--- config.mk ---
export PLATFORM = ihp-sg13g2
export DESIGN_NAME = alu_share_arb_flat
export DESIGN_NICKNAME = d
export VERILOG_FILES = /design/src/rtl/alu_share_arb_if.sv /design/src/rtl/alu_share_arb.sv /design/src/flat_wrapper.sv
export SDC_FILE = /design/constraint.sdc
export NUM_CORES = 1
export LEC_CHECK = 0
export ABC_AREA = 1
export BUFFER_PORTS_ARGS = -buffer_cell sg13g2_buf_2
export CORE_UTILIZATION = 35
export DETAILED_ROUTE_END_ITERATION = 10
export GPL_TIMING_DRIVEN = 0
export HOLD_SLACK_MARGIN = 0.1
export PLACE_DENSITY_LB_ADDON = 0.12
export SLEW_MARGIN = 15
export SYNTH_ARGS = -nofsm -noshare
export SYNTH_HDL_FRONTEND = slang
export SYNTH_SLANG_ARGS = --single-unit
--- constraint.sdc ---
create_clock -name clk -period 3 [get_ports clk]
set_clock_uncertainty 0.05 [all_clocks]
set_input_delay 0.45 -clock clk [delete_from_list [all_inputs] [get_ports clk]]
set_output_delay 0.45 -clock clk [all_outputs]
set_load 0.01 [all_outputs]
--- src/rtl/alu_share_arb_if.sv ---
// Requester/ALU bundle for alu_share_arb: the arbiter uses the slave modport and the
// requester/ALU side uses the master modport.
interface alu_share_arb_if #(
  parameter int unsigned NUM_REQ = 4
);
  logic [NUM_REQ-1:0]   req;
  logic [2*NUM_REQ-1:0] op_flat;
  logic [3*NUM_REQ-1:0] a_flat;
  logic [3*NUM_REQ-1:0] b_flat;
  logic [NUM_REQ-1:0]   gnt;
  logic [NUM_REQ-1:0]   done;
  logic [4:0]           result;
  logic                 busy;
  logic [1:0]           alu_s;
  logic [2:0]           alu_a;
  logic [2:0]           alu_b;
  logic [4:0]           alu_ans;

  modport slave (
    input  req, op_flat, a_flat, b_flat, alu_ans,
    output gnt, done, result, busy, alu_s, alu_a, alu_b
  );

  modport master (
    output req, op_flat, a_flat, b_flat, alu_ans,
    input  gnt, done, result, busy, alu_s, alu_a, alu_b
  );
endinterface

--- src/rtl/alu_share_arb.sv ---
// Round-robin arbiter/sequencer sharing one 3-bit ALU among NUM_REQ requesters.
// Define ALU_ARB_STATS_EN to add the saturating op_count output.
module alu_share_arb #(
  parameter int unsigned NUM_REQ = 4,
  parameter int unsigned ALU_LAT = 1
) (
  input logic           clk,
  input logic           rst_n,
  alu_share_arb_if.slave bus
`ifdef ALU_ARB_STATS_EN
  ,
  output logic [15:0]   op_count
`endif
);

  localparam int unsigned PtrW    = $clog2(NUM_REQ);
  localparam logic [1:0]  CntLast = 2'(ALU_LAT - 1);

  typedef enum logic {StIdle, StExec} state_e;

  state_e              state_q, state_d;
  logic [PtrW-1:0]     ptr_q, ptr_d, owner_q, owner_d, win;
  logic                win_valid;
  logic [1:0]          cnt_q, cnt_d;
  logic [NUM_REQ-1:0]  gnt_q, gnt_d, done_q, done_d;
  logic [4:0]          result_q, result_d;
  logic                busy_q, busy_d;
  logic [1:0]          alu_s_q, alu_s_d, win_s;
  logic [2:0]          alu_a_q, alu_a_d, alu_b_q, alu_b_d, win_a, win_b;

  // First requesting index at or above ptr, wrapping modulo NUM_REQ.
  always_comb begin
    logic [PtrW:0] idx;
    idx       = '0;
    win       = '0;
    win_valid = 1'b0;
    for (int unsigned i = 0; i < NUM_REQ; i++) begin
      idx = {1'b0, ptr_q} + (PtrW + 1)'(i);
      if (idx >= (PtrW + 1)'(NUM_REQ)) idx = idx - (PtrW + 1)'(NUM_REQ);
      if (!win_valid && bus.req[idx[PtrW-1:0]]) begin
        win_valid = 1'b1;
        win       = idx[PtrW-1:0];
      end
    end
  end

  always_comb begin
    win_s = '0;
    win_a = '0;
    win_b = '0;
    for (int unsigned k = 0; k < NUM_REQ; k++) begin
      if (win == PtrW'(k)) begin
        win_s = bus.op_flat[2*k +: 2];
        win_a = bus.a_flat[3*k +: 3];
        win_b = bus.b_flat[3*k +: 3];
      end
    end
  end

  always_comb begin
    state_d  = state_q;
    ptr_d    = ptr_q;
    owner_d  = owner_q;
    cnt_d    = cnt_q;
    gnt_d    = '0;
    done_d   = '0;
    result_d = result_q;
    busy_d   = busy_q;
    alu_s_d  = alu_s_q;
    alu_a_d  = alu_a_q;
    alu_b_d  = alu_b_q;
    unique case (state_q)
      StIdle: begin
        if (win_valid) begin
          alu_s_d    = win_s;
          alu_a_d    = win_a;
          alu_b_d    = win_b;
          owner_d    = win;
          gnt_d[win] = 1'b1;
          busy_d     = 1'b1;
          cnt_d      = '0;
          ptr_d      = (win == PtrW'(NUM_REQ - 1)) ? '0 : win + PtrW'(1);
          state_d    = StExec;
        end
      end
      StExec: begin
        cnt_d = cnt_q + 2'd1;
        if (cnt_q == CntLast) begin
          result_d        = bus.alu_ans;
          done_d[owner_q] = 1'b1;
          busy_d          = 1'b0;
          state_d         = StIdle;
        end
      end
      default: state_d = StIdle;
    endcase
  end

  always_ff @(posedge clk) begin
    if (!rst_n) begin
      state_q  <= StIdle;
      ptr_q    <= '0;
      owner_q  <= '0;
      cnt_q    <= '0;
      gnt_q    <= '0;
      done_q   <= '0;
      result_q <= '0;
      busy_q   <= 1'b0;
      alu_s_q  <= '0;
      alu_a_q  <= '0;
      alu_b_q  <= '0;
    end else begin
      state_q  <= state_d;
      ptr_q    <= ptr_d;
      owner_q  <= owner_d;
      cnt_q    <= cnt_d;
      gnt_q    <= gnt_d;
      done_q   <= done_d;
      result_q <= result_d;
      busy_q   <= busy_d;
      alu_s_q  <= alu_s_d;
      alu_a_q  <= alu_a_d;
      alu_b_q  <= alu_b_d;
    end
  end

  assign bus.gnt    = gnt_q;
  assign bus.done   = done_q;
  assign bus.result = result_q;
  assign bus.busy   = busy_q;
  assign bus.alu_s  = alu_s_q;
  assign bus.alu_a  = alu_a_q;
  assign bus.alu_b  = alu_b_q;

`ifdef ALU_ARB_STATS_EN
  logic [15:0] op_count_q;

  always_ff @(posedge clk) begin
    if (!rst_n) begin
      op_count_q <= '0;
    end else if (|done_d && op_count_q != 16'hFFFF) begin
      op_count_q <= op_count_q + 16'd1;
    end
  end

  assign op_count = op_count_q;
`endif

endmodule

--- src/flat_wrapper.sv ---
// flat-port wrapper written by rule: the top's interface ports become plain ports
module alu_share_arb_flat 
#(
  parameter int unsigned NUM_REQ = 4,
  parameter int unsigned ALU_LAT = 1
)
  (clk, rst_n, bus_req, bus_op_flat, bus_a_flat, bus_b_flat, bus_alu_ans, bus_gnt, bus_done, bus_result, bus_busy, bus_alu_s, bus_alu_a, bus_alu_b);
  alu_share_arb_if #(.NUM_REQ(NUM_REQ)) bus_i ();
  input logic clk;
  input logic rst_n;
  input wire logic [$bits(bus_i.req)-1:0] bus_req;
  input wire logic [$bits(bus_i.op_flat)-1:0] bus_op_flat;
  input wire logic [$bits(bus_i.a_flat)-1:0] bus_a_flat;
  input wire logic [$bits(bus_i.b_flat)-1:0] bus_b_flat;
  input wire logic [$bits(bus_i.alu_ans)-1:0] bus_alu_ans;
  output wire logic [$bits(bus_i.gnt)-1:0] bus_gnt;
  output wire logic [$bits(bus_i.done)-1:0] bus_done;
  output wire logic [$bits(bus_i.result)-1:0] bus_result;
  output wire logic [$bits(bus_i.busy)-1:0] bus_busy;
  output wire logic [$bits(bus_i.alu_s)-1:0] bus_alu_s;
  output wire logic [$bits(bus_i.alu_a)-1:0] bus_alu_a;
  output wire logic [$bits(bus_i.alu_b)-1:0] bus_alu_b;
  assign bus_i.req = bus_req;
  assign bus_i.op_flat = bus_op_flat;
  assign bus_i.a_flat = bus_a_flat;
  assign bus_i.b_flat = bus_b_flat;
  assign bus_i.alu_ans = bus_alu_ans;
  assign bus_gnt = bus_i.gnt;
  assign bus_done = bus_i.done;
  assign bus_result = bus_i.result;
  assign bus_busy = bus_i.busy;
  assign bus_alu_s = bus_i.alu_s;
  assign bus_alu_a = bus_i.alu_a;
  assign bus_alu_b = bus_i.alu_b;
  alu_share_arb #(.NUM_REQ(NUM_REQ), .ALU_LAT(ALU_LAT)) u_core (.clk(clk), .rst_n(rst_n), .bus(bus_i));
endmodule
* After elaboration in Yosys (flattened, before gate mapping) *
Index checks and enable logic that the tools add are counted.

storage, ports and cells
  word-level logic and storage cells = 100
  output and inout port bits = 22
  register bits = 29

operators by class
  add/sub/neg operators = 9
  order comparisons = 12
  reduce and logical (&&, ||, !) cells = 15
  mux-type cells = 45
  bitwise operators = 3
  eq/ne operators = 5

operators with widths
  operator                                                                      count
  2-bit 2-to-1 mux                                                              14
  3-bit 2-to-1 mux                                                              8
  2-bit by 3-bit less-than comparator with 1-bit output, second input constant  6
  1-bit 2-to-1 mux                                                              14
  3-bit >= comparator, second input constant                                    3
  1-bit binary-select mux with 2-bit select                                     4
  2-bit by 1-bit subtractor with 2-bit output, second input constant            4
  2-bit by 2-bit adder with 3-bit output, second input constant                 2
  2-bit AND reduction                                                           3
  1-bit logical AND                                                             5
  2-bit by 1-bit adder with 2-bit output, second input constant                 2
  1-bit demux with 2-bit select                                                 2
  2-bit == test, second input constant                                          2
  2-bit by 1-bit >= comparator with 1-bit output, second input constant         2
  2-bit logical NOT                                                             2
  1-bit case mux with 2 select lines                                            2
  2-bit case mux with 2 select lines                                            1
  2-bit by 1-bit adder with 3-bit output, second input constant                 1
  2-bit by 3-bit >= comparator with 1-bit output, second input constant         1
  1-bit logical NOT                                                             3
  1-bit inverter                                                                3
  3-bit AND reduction                                                           1
  3-bit OR reduction                                                            1
  2-bit by 1-bit == test with 1-bit output, second input constant               1
  other kinds (2)                                                               2

* Longest topological paths before layout *
Gate-level depths: netlist of run 1.

  depth in word-level cells = 19
  gate-level depth with buffers = 14
  depth with buffers taken out = 13

* Worst setup path after synthesis of run 1 *
No wires, ideal clock.

  kind = input to register
  start point = in bus_req[2]
  end point = reg u_core.alu_a_q[0], in the netlist u_core.bus.alu_a[0]
  arrival = 1,316 ps
  buffers on the path = 1
  path slack = 1,514 ps
  stages = 13
  required time = 2,830 ps
  cells stage by stage = nor2_1 > inv_1 > nand2_1 > nand2_1 > nor2_1 > nand2_1 > nand3_1 > nand2_2 > buf_8 > nor2_2 > a21oi_1 > nor2b_1 > nor2_1

on the way
  cells in the longest elaborated chain, start to end = 17
  elaborated cells between the ends (all ways) = 31

ends and longest elaborated chain
  what                                       line                  RTL
  from (decl)                                flat_wrapper.sv:11    input wire logic [$bits(bus_i.req)-1:0] bus_req;
  1-bit binary-select mux with 2-bit select  alu_share_arb.sv:40   if (!win_valid && bus.req[idx[PtrW-1:0]]) begin
  1-bit 2-to-1 mux (implied by the code)     alu_share_arb.sv:40
  1-bit 2-to-1 mux                           alu_share_arb.sv:40
  1-bit logical NOT                          alu_share_arb.sv:40
  1-bit logical AND                          alu_share_arb.sv:40
  1-bit 2-to-1 mux                           alu_share_arb.sv:40
  1-bit logical NOT                          alu_share_arb.sv:40
  1-bit logical AND                          alu_share_arb.sv:40
  1-bit 2-to-1 mux                           alu_share_arb.sv:40
  1-bit logical NOT                          alu_share_arb.sv:40
  1-bit logical AND                          alu_share_arb.sv:40
  2-bit 2-to-1 mux                           alu_share_arb.sv:40
  2-bit logical NOT                          alu_share_arb.sv:52   if (win == PtrW'(k)) begin
  3-bit 2-to-1 mux (4 in a row)              alu_share_arb.sv:52
  to (signal assigned)                       alu_share_arb.sv:122  alu_a_q <= alu_a_d;
  to (decl)                                  alu_share_arb.sv:29   logic [2:0] alu_a_q, alu_a_d, alu_b_q, alu_b_d, win_a, win_b;

Several ways; a longest one is shown, not always the timed one. The select of a mux whose other input is x is not followed.
A chain may end at the register's enable or synchronous reset.

* Final worst setup path of run 1 *
  start point = reg u_core.ptr_q[0]
  end point = reg u_core.alu_a_q[0], in the netlist u_core.bus.alu_a[0]

on the way
  cells in the longest elaborated chain, start to end = 19
  elaborated cells between the ends (all ways) = 46

ends and longest elaborated chain
  what                                                                                             line                  RTL
  from (decl)                                                                                      alu_share_arb.sv:22   logic [PtrW-1:0] ptr_q, ptr_d, owner_q, owner_d, win;
  from (signal assigned)                                                                           alu_share_arb.sv:114  ptr_q <= ptr_d;
  parallel branches: the longest is 19 deep, another holds 2-bit by 1-bit adder with 3-bit output  --

Parallel ways; which one is timed is not known. The select of a mux whose other input is x is not followed.

==> results of run 1 <==
-- critical path: stages, from the launching register on --
cell and delay [ps]:
dfrbpq_1 270, buf_16 110, buf_1 170, xnor2_1 160
nor2_2 100, nor2_2 60, nand2_1 40, nand3_1 90
nand2_2 90, buf_8 90, buf_1 180, buf_4 160
buf_1 190, nand3_1 110, nand3_1 60, nor2b_1 40
nor2_1 50
-- state kept, by name (all words and copies together) (netlist names) --
name and flops:
u_core.bus.result 5, u_core.bus.done 4, u_core.bus.gnt 4, u_core.bus.alu_a 3
u_core.bus.alu_b 3, u_core.bus.alu_s 2, u_core.cnt_q 2, u_core.owner_q 2
u_core.ptr_q 2, u_core.bus.busy 1, u_core.state_q 1
-- layer usage --
| layer | vias up | track usage | wire length (µm) |
|---|---|---|---|
| Metal1 | 949 | - | - |
| Metal2 | 657 | 0.160 | 3990 |
| Metal3 | 2 | 0.0931 | 3010 |
| Metal4 | 0 | 0 | 38 |
| Metal5 | - | 0 | 0 |
-- Yosys cell counts --
master	number	area share
xnor2_1	1	0.0047
nand2_2	1	0.0035
nor2b_1	11	0.033
inv_2	2	0.0047
nand3_1	27	0.080
nor2_1	26	0.062
xor2_1	2	0.0095
nor2_2	4	0.014
buf_1	2	0.0047
nand2_1	54	0.13
buf_8	1	0.0077
a22oi_1	2	0.0071
o21ai_1	16	0.047
buf_16	1	0.015
nand4_1	1	0.0035
nand2b_1	2	0.0059
buf_2	2	0.0059
buf_4	1	0.0047
a21oi_1	11	0.033
inv_1	20	0.035
dfrbpq_1	29	0.46
nor3_1	9	0.027
tiehi	1	0.0024
-- power groups by stage --
| stage | Sequential (mW) | Clock (mW) | Combinational [mW] |
|---|---|---|---|
| 5_1_grt | 0.732 | 0.238 | 0.924 |
| 3_3_place_gp | 0.729 | 0 | 0.787 |
| 4_1_cts | 0.724 | 0.219 | 0.830 |
| 2_1_floorplan | 0.738 | 0 | 0.539 |
| 6_report | 0.722 | 0.211 | 0.817 |
| 3_5_place_dp | 0.729 | 0 | 0.827 |
-- path summary, 6_finish.rpt --
check                           slack (ps)                         startpoint  cells past startpoint                           endpoint
worst max register to register         870       u_core.ptr_q[0]$_SDFFE_PN0P_                     16   u_core.bus.alu_a[0]$_SDFFE_PN0P_
worst min register to register         240  u_core.bus.result[4]$_SDFFE_PN0P_                      2  u_core.bus.result[4]$_SDFFE_PN0P_
worst min-delay path                   240  u_core.bus.result[4]$_SDFFE_PN0P_                      2  u_core.bus.result[4]$_SDFFE_PN0P_
worst max-delay path                   870       u_core.ptr_q[0]$_SDFFE_PN0P_                     16   u_core.bus.alu_a[0]$_SDFFE_PN0P_
-- final cells by class --
cell class | instances | share of cell area
Sequential cell | 29 | 0.350
Multi-Input combinational cell | 167 | 0.345
Timing Repair Buffer | 73 | 0.159
Tie cell | 29 | 0.0518
Clock buffer | 9 | 0.0321
Inverter | 22 | 0.0304
Buffer | 7 | 0.0286
Clock inverter | 3 | 0.00402
-- cells by family after synthesis --
family | after synthesis | synth area share
DFF | 29 | 0.463
and+or+nand+nor | 135 | 0.355
buffers and inverters | 29 | 0.0781
other | 1 | 0.00237
xor gates and xnor gates | 3 | 0.0142
AOI/OAI and AO/OA | 29 | 0.0869
-- stage by stage --
| stage | hold slack, ps | area (µm²) |
|---|---|---|
| finish | 238 | 4060 |
| global route | 254 | 4060 |
| CTS | 243 | 4060 |
| detailed placement | 232 | 3920 |
| global placement | 228 | 3850 |
| floorplan | 214 | 3270 |
==> results_dict.tcl, run 1 <==
set metrics [dict create \
    post-route-util 0.481 \
    cellPowerDensity_nw_per_um2 431 \
    path_class "reg2reg" \
    clk_pin_slew_ps 40 \
    drcViolationCount 0 \
    grt.overflow.total 0 \
    synth_cell_types 23 \
    hpwl_um 5760 \
    setup.worst_path.start_class "flop" \
    setup_tns_ps 0 \
    start_util 0.363 \
    dieWidth_um 129 \
    maxSlewHeadroom 0.904 \
    seqPwrFrac 0.412 \
    h-tree-depth 3 \
    switching_share 0.357 \
    rows 24 \
    drv_fanout 0 \
    cp_max_fo 8 \
    dieArea_um2 16500 \
    p_sw_mw 0.625 \
    ys_seq_area_frac 0.463 \
    synth_area_um2 3070 \
    ys_ff_latch 29 \
    ctsHoldBuffers 0 \
    worst_slack_ps 867 \
    crit_required_ps 3050 \
    layout_common_cells "66 x buf_2, 54 x nand2_1, 29 x dfrbpq_1, 29 x tiehi, 27 x nand3_1" \
    report.final.slew_viol_count 0 \
    mostFrequentLayoutCell "buf_2" \
    cap_violations 0 \
    viasPerCell 4.74 \
    period_minus_slack_ps 2130 \
    area_delta_synth_final_pct 32.5 \
    yosysWarnings 1 \
    worstMarginPinSlew_ps 242 \
    antenna_found_initial 0 \
    clockBufferDepth 2 \
    final_hold_viol_count 0 \
    grt_max_degree 9 \
    design.core.area_um2 8450 \
    gr-usage-all-layers 0.0612 \
    setup_viol 0 \
    drive_gt1_frac 0.251 \
    io_pins 65 \
    dp.cells 327 \
    cp.arrival_ps 2190 \
    cts.sinks 29 \
    instances_no_fill 339 \
    p_leak_nw 289 \
    num_antenna_cells 0 \
    syn_inst 226 \
    nNetsFinal 381 \
    pwr-share-comb 0.467 \
    place_ws_ps 871 \
    first_pass_iters 4 \
    power_frac_clock 0.121 \
    max_freq_mhz 469 \
    grt_setup_unrepaired "no" \
    grt_pass1_wl_um 10700 \
    gp_congestion 0.531 \
    vias 1608 \
    grt_pass1_vias 1699 \
    wl_per_cell_um 20.8 \
    cts_resized 0 \
    clkLatencyLatePin_ps 220 \
    wl_um 7040 \
    cts_setup_buffers 0 \
    die_h_um 129 \
    ant_nets 0 \
    tritoncts "done" \
    power_mw 1.75 \
    synth_area_per_cell_um2 13.6 \
    nWellTaps 0 \
    cts_root_buf "buf_4" \
    final-seq-area_um2 1420 \
    fill_cells 542 \
    portBuffers 64 \
    cp-end-kind "flop" \
    status "finished, final reports clean" \
    hp-class "reg2reg" \
    cts-buffers-inserted 9 \
    intPower_mw 1.13 \
    post-route-period-util 0.711 \
    ir_drop_mv 4.86 \
    multi_input_area_um2 1400 \
    drt_iter0_markers 108 \
]
Power figures use the tool's default switching activity.
==> inputs of run 2 (changes only) <==
clock period = 2.05 ns   (was 3 ns; I/O delays follow)
==> run 2 against run 1 <==
Final area rose by 0.27%; count of clock-buffer cells in the layout did not move; via count rose by 0.50%; fmax rose by 15%; die area did not move; combinational power rose by 48%; worst setup slack got worse by 670 ps.
==> results_dict.tcl, run 2 (synthesis results as in run 1) <==
set metrics [dict create \
    cts_root_buf "buf_4" \
    ant_nets 0 \
    area_delta_synth_final_pct 32.8 \
    cts.sinks 29 \
    final_cell_area_um2 4080 \
    post-route-util 0.482 \
    dieArea_um2 16500 \
    maxSlewHeadroom 0.904 \
    clkLatencyLatePin_ps 220 \
    cp_max_fo 8 \
    gp_congestion 0.531 \
    grt_max_degree 9 \
    crit_required_ps 2100 \
    placed_cell_area_um2 3920 \
    largest_reg_flops 5 \
    ir_drop_mv 7.07 \
    cp-end-kind "flop" \
    grt_setup_unrepaired "no" \
    start_util 0.363 \
    pwr-share-comb 0.470 \
    ctsHoldBuffers 0 \
    nNetsFinal 381 \
    drive_gt1_frac 0.265 \
    clockBufferDepth 2 \
    drt_iter0_markers 95 \
    power_frac_clock 0.120 \
    max_freq_mhz 539 \
    drcViolationCount 0 \
    hpwl_um 5760 \
    wl_per_cell_um 20.8 \
    cts-buffers-inserted 9 \
    worstMarginPinSlew_ps 242 \
    p_leak_nw 288 \
    design.core.area_um2 8450 \
    status "finished, final reports clean" \
    switching_share 0.356 \
    layout_common_cells "69 x buf_2, 53 x nand2_1, 29 x tiehi" \
    post-route-period-util 0.905 \
    h-tree-depth 3 \
    grt_pass1_wl_um 10700 \
    grt.overflow.total 0 \
    portBuffers 64 \
    p_sw_mw 0.916 \
    setup_viol 0 \
    rows 24 \
    gr-usage-all-layers 0.0613 \
    clk_pin_slew_ps 40 \
    drv_fanout 0 \
    nWellTaps 0 \
    io_pins 65 \
    grt_pass1_vias 1693 \
    cp.arrival_ps 1910 \
    die_h_um 129 \
    wl_um 7050 \
    seqPwrFrac 0.411 \
    setup.worst_path.start_class "flop" \
    hp-class "in2reg" \
    path_class "reg2reg" \
    num_antenna_cells 0 \
    antenna_found_initial 0 \
    intPower_mw 1.66 \
    hold_ws_ps 208 \
    first_pass_iters 4 \
    dieWidth_um 129 \
    viasPerCell 4.77 \
    mostFrequentLayoutCell "buf_2" \
    final_hold_viol_count 0 \
    cellPowerDensity_nw_per_um2 632 \
    cap_violations 0 \
    period_minus_slack_ps 1860 \
    tritoncts "done" \
    vias 1616 \
    report.final.slew_viol_count 0 \
]
run 2: changes by cell type in the layout (fill, tap and decap cells not counted):
cell | previous run | this run
buf_1 | 11 | 8
dfrbpq_1 | 29 | 28
nand2_1 | 54 | 53
dfrbpq_2 | 0 | 1
nand2_2 | 1 | 2
buf_2 | 66 | 69
run 2: metrics by stage:
step | power, mW | worst slack [ps] | std cells | TNS (ps)
final | 2.58 | 195 | 339 | 0
after global placement | 2.22 | 415 | 318 | 0
after floorplan | 1.87 | 681 | 254 | 0
after CTS | 2.60 | 23.8 | 339 | 0
after global routing | 2.79 | 16.1 | 339 | 0
after detailed placement | 2.28 | -78.9 | 327 | -445
run 2: critical path, stage by stage, from the launching register on:
cell	delay (ps)
dfrbpq_2	230
buf_16	90
buf_2	120
xnor2_1	170
nor2_2	80
nor2_2	80
nand2_1	70
nand3_1	60
nand2_2	90
buf_8	100
buf_2	120
buf_4	100
buf_2	120
nand3_1	50
nand3_1	80
nor2b_1	70
nor2_1	40
run 2: power groups by stage:
| stage | sequential, mW | clock [mW] | combinational [mW] |
|---|---|---|---|
| detailed placement | 1.07 | 0 | 1.21 |
| floorplan | 1.08 | 0 | 0.789 |
| CTS | 1.06 | 0.320 | 1.23 |
| global route | 1.07 | 0.348 | 1.37 |
| global placement | 1.07 | 0 | 1.15 |
| finish | 1.06 | 0.308 | 1.21 |
run 2: worst paths after layout:
path	startpoint	to	slack (ps)	cells after the start
max	u_core.ptr_q[0]$_SDFFE_PN0P_	u_core.bus.alu_b[0]$_SDFFE_PN0P_	190	16
min reg2reg	u_core.bus.result[4]$_SDFFE_PN0P_	u_core.bus.result[4]$_SDFFE_PN0P_	240	2
max reg2reg	u_core.ptr_q[0]$_SDFFE_PN0P_	u_core.bus.alu_b[0]$_SDFFE_PN0P_	190	16
min	bus_alu_ans[3]	u_core.bus.result[3]$_SDFFE_PN0P_	210	3
run 2: final cells by class:
class | instances | area (µm²)
buffer | 7 | 116
clock buffer | 9 | 131
clock inverter | 3 | 16.3
fill | 543 | 4370
inverter | 22 | 123
multi-input combinational | 167 | 1400
sequential | 29 | 1420
tie | 29 | 210
timing repair buffer | 73 | 651
run 2: per-layer routing:
layer,share of wire,routed length [µm],track usage
Metal2,0.56,3980,0.160
Metal5,0,0,0
Metal4,0.0084,59,0
Metal3,0.43,3010,0.0931
run 2: what timing repair did:
item | in CTS | in global routing
gates resized for setup | 2 | 3
pin swaps | 1 | 1
setup buffers | 0 | 0
setup endpoints to repair | 7 | 11
==> inputs of run 3 (changes only) <==
CELL_PAD_IN_SITES_DETAIL_PLACEMENT = 2   (was not set)
CELL_PAD_IN_SITES_GLOBAL_PLACEMENT = 2   (was not set)
CORE_UTILIZATION = 30   (was 35)
TNS_END_PERCENT = 20   (was not set)
==> run 3 against run 2 <==
Final area up 0.36%; register-to-register slack worse by 20 ps; clock power hardly changed; utilization fell by 7.0 points; critical path type unchanged; largest cell class unchanged; largest power group unchanged; highest routed layer unchanged.
==> results_dict.tcl, run 3 (synthesis results as in run 1) <==
set metrics [dict create \
    route.metal3.wl_um 3360 \
    cts-buffers-inserted 9 \
    wl_um 8140 \
    hpwl_um 6720 \
    reg2reg_to "u_core.bus.alu_b[2]$_SDFFE_PN0P_" \
    holdPathStages 3 \
    rows 26 \
    timing.reg2reg.worst_path_depth 16 \
    cts.sinks 29 \
    setup_viol 0 \
    vias 1682 \
    clkLatencyLatePin_ps 210 \
    gr-usage-all-layers 0.0634 \
    design.core.area_um2 9910 \
    grt_max_degree 9 \
    nWellTaps 0 \
    clockBufferDepth 2 \
    dieWidth_um 136 \
    grt_pass1_vias 1924 \
    power_mw 2.64 \
    mostFrequentLayoutCell "buf_2" \
    start_util 0.310 \
    reg2reg_slack_ps 180 \
    ir_drop_mv 10.3 \
    cp.arrival_ps 1930 \
    hold_end "u_core.bus.result[0]$_SDFFE_PN0P_" \
    post-route-period-util 0.914 \
    cp_slowest_cell "dfrbpq_2" \
    portBuffers 64 \
    area_delta_synth_final_pct 33.3 \
    grt.overflow.total 0 \
    gp_congestion 0.564 \
    grt_pass1_wl_um 12700 \
    crit_required_ps 2100 \
    drive_gt1_frac 0.262 \
    report.final.slew_viol_count 0 \
    drt_iter0_markers 83 \
    drcViolationCount 0 \
    final_hold_viol_count 0 \
    status "finished, final reports clean" \
    first_pass_iters 4 \
    num_antenna_cells 0 \
    path_cells "buf_16, buf_4, xnor2_1, nor2_2, nor2_2, nand2_1, nand3_1, nand2_2, buf_8, buf_2, buf_4, buf_4, nand3_1, nand3_1, nor2b_1, nor2_1" \
    setup_tns_ps 0 \
    nNetsFinal 382 \
    die_h_um 136 \
    wl_metal2_um 4770 \
    clk_pin_slew_ps 40 \
    layout_common_cells "67 x buf_2, 54 x nand2_1, 29 x tiehi" \
    max_freq_mhz 533 \
    dieArea_um2 18500 \
    tritoncts "done" \
    hp-class "in2reg" \
    path_class "reg2reg" \
    wl_per_cell_um 24.0 \
    reg2reg_from "u_core.ptr_q[0]$_SDFFE_PN0P_" \
    cp_max_fo 8 \
    cts_root_buf "buf_4" \
    setup.worst_path.start_class "flop" \
    largest_reg_flops 5 \
    wl_metal4_um 11 \
    ant_nets 0 \
    worstMarginPinSlew_ps 227 \
    antenna_found_initial 0 \
    cp-end-kind "flop" \
    h-tree-depth 3 \
    cap_violations 0 \
    critPathMaxStageDelay_ps 230 \
    viasPerCell 4.95 \
    period_minus_slack_ps 1870 \
    worstHoldStart "bus_alu_ans[0]" \
    ctsHoldBuffers 0 \
    io_pins 65 \
    maxSlewHeadroom 0.909 \
    p_leak_nw 366 \
    cellPowerDensity_nw_per_um2 646 \
    fill_cells 733 \
    drv_fanout 0 \
]
[run 3: what timing repair did]
action,CTS,global route
gates cloned,0,0
gates resized for setup,3,3
setup buffers,0,1
pin swaps,1,1
endpoints found under the setup margin,10,10
[run 3: worst max path at each step]
stage	from	to	slack, ps	cells after the start
after floorplan	u_core.ptr_q[0]$_SDFFE_PN0P_	u_core.bus.alu_a[0]$_SDFFE_PN0P_	680	12
after global placement	bus_req[0]	u_core.ptr_q[0]$_SDFFE_PN0P_	380	10
after detailed placement	u_core.ptr_q[0]$_SDFFE_PN0P_	u_core.bus.alu_b[2]$_SDFFE_PN0P_	-190	16
after CTS	u_core.ptr_q[0]$_SDFFE_PN0P_	u_core.bus.alu_b[2]$_SDFFE_PN0P_	6	16
after global routing	u_core.ptr_q[0]$_SDFFE_PN0P_	u_core.bus.alu_b[2]$_SDFFE_PN0P_	-4	16
final	u_core.ptr_q[0]$_SDFFE_PN0P_	u_core.bus.alu_b[2]$_SDFFE_PN0P_	180	16
[run 3: routing by layer]
| metal | share of wire | up-vias | track usage |
|---|---|---|---|
| Metal5 | 0 | - | 0 |
| Metal3 | 0.41 | 4 | 0.0980 |
| Metal2 | 0.59 | 726 | 0.163 |
| Metal4 | 0.0014 | 0 | 0 |
| Metal1 | - | 952 | - |
[run 3: final cells by class]
type / count / area (µm²) / area share
clock inverters: 3 / 16.3 / 0.00399
plain buffers: 7 / 116 / 0.0284
repair buffers: 74 / 670 / 0.164
multi-input cells: 167 / 1400 / 0.343
clock buffers: 9 / 131 / 0.0319
tie cells: 29 / 210 / 0.0515
flip-flops and latches: 29 / 1420 / 0.348
inverters: 22 / 123 / 0.0302
[run 3: where the power goes]
group / switching, mW / internal [mW] / total (mW)
clock network: 0.141 / 0.165 / 0.306
logic: 0.755 / 0.519 / 1.27
registers: 0.0694 / 0.993 / 1.06
total: 0.966 / 1.68 / 2.64
[run 3: stage by stage]
| step | hold WS (ps) | util | instances | cell area, µm² | setup WS, ps |
|---|---|---|---|---|---|
| 2_1_floorplan | 214 | - | 254 | 3270 | 681 |
| 3_3_place_gp | 228 | 0.389 | 318 | 3850 | 376 |
| 3_5_place_dp | 238 | 0.395 | 327 | 3920 | -186 |
| 4_1_cts | 212 | 0.411 | 339 | 4070 | 5.94 |
| 5_1_grt | 208 | 0.413 | 340 | 4090 | -3.89 |
| 6_report | 217 | 0.413 | 340 | 4090 | 176 |
[run 3: critical path: cells and delay by family (launching register included)]
family | cells | cell delay (ps)
xor gates and xnor gates | 1 | 160
and+or+nand+nor | 9 | 690
buffers and inverters | 6 | 620
DFF | 1 | 230
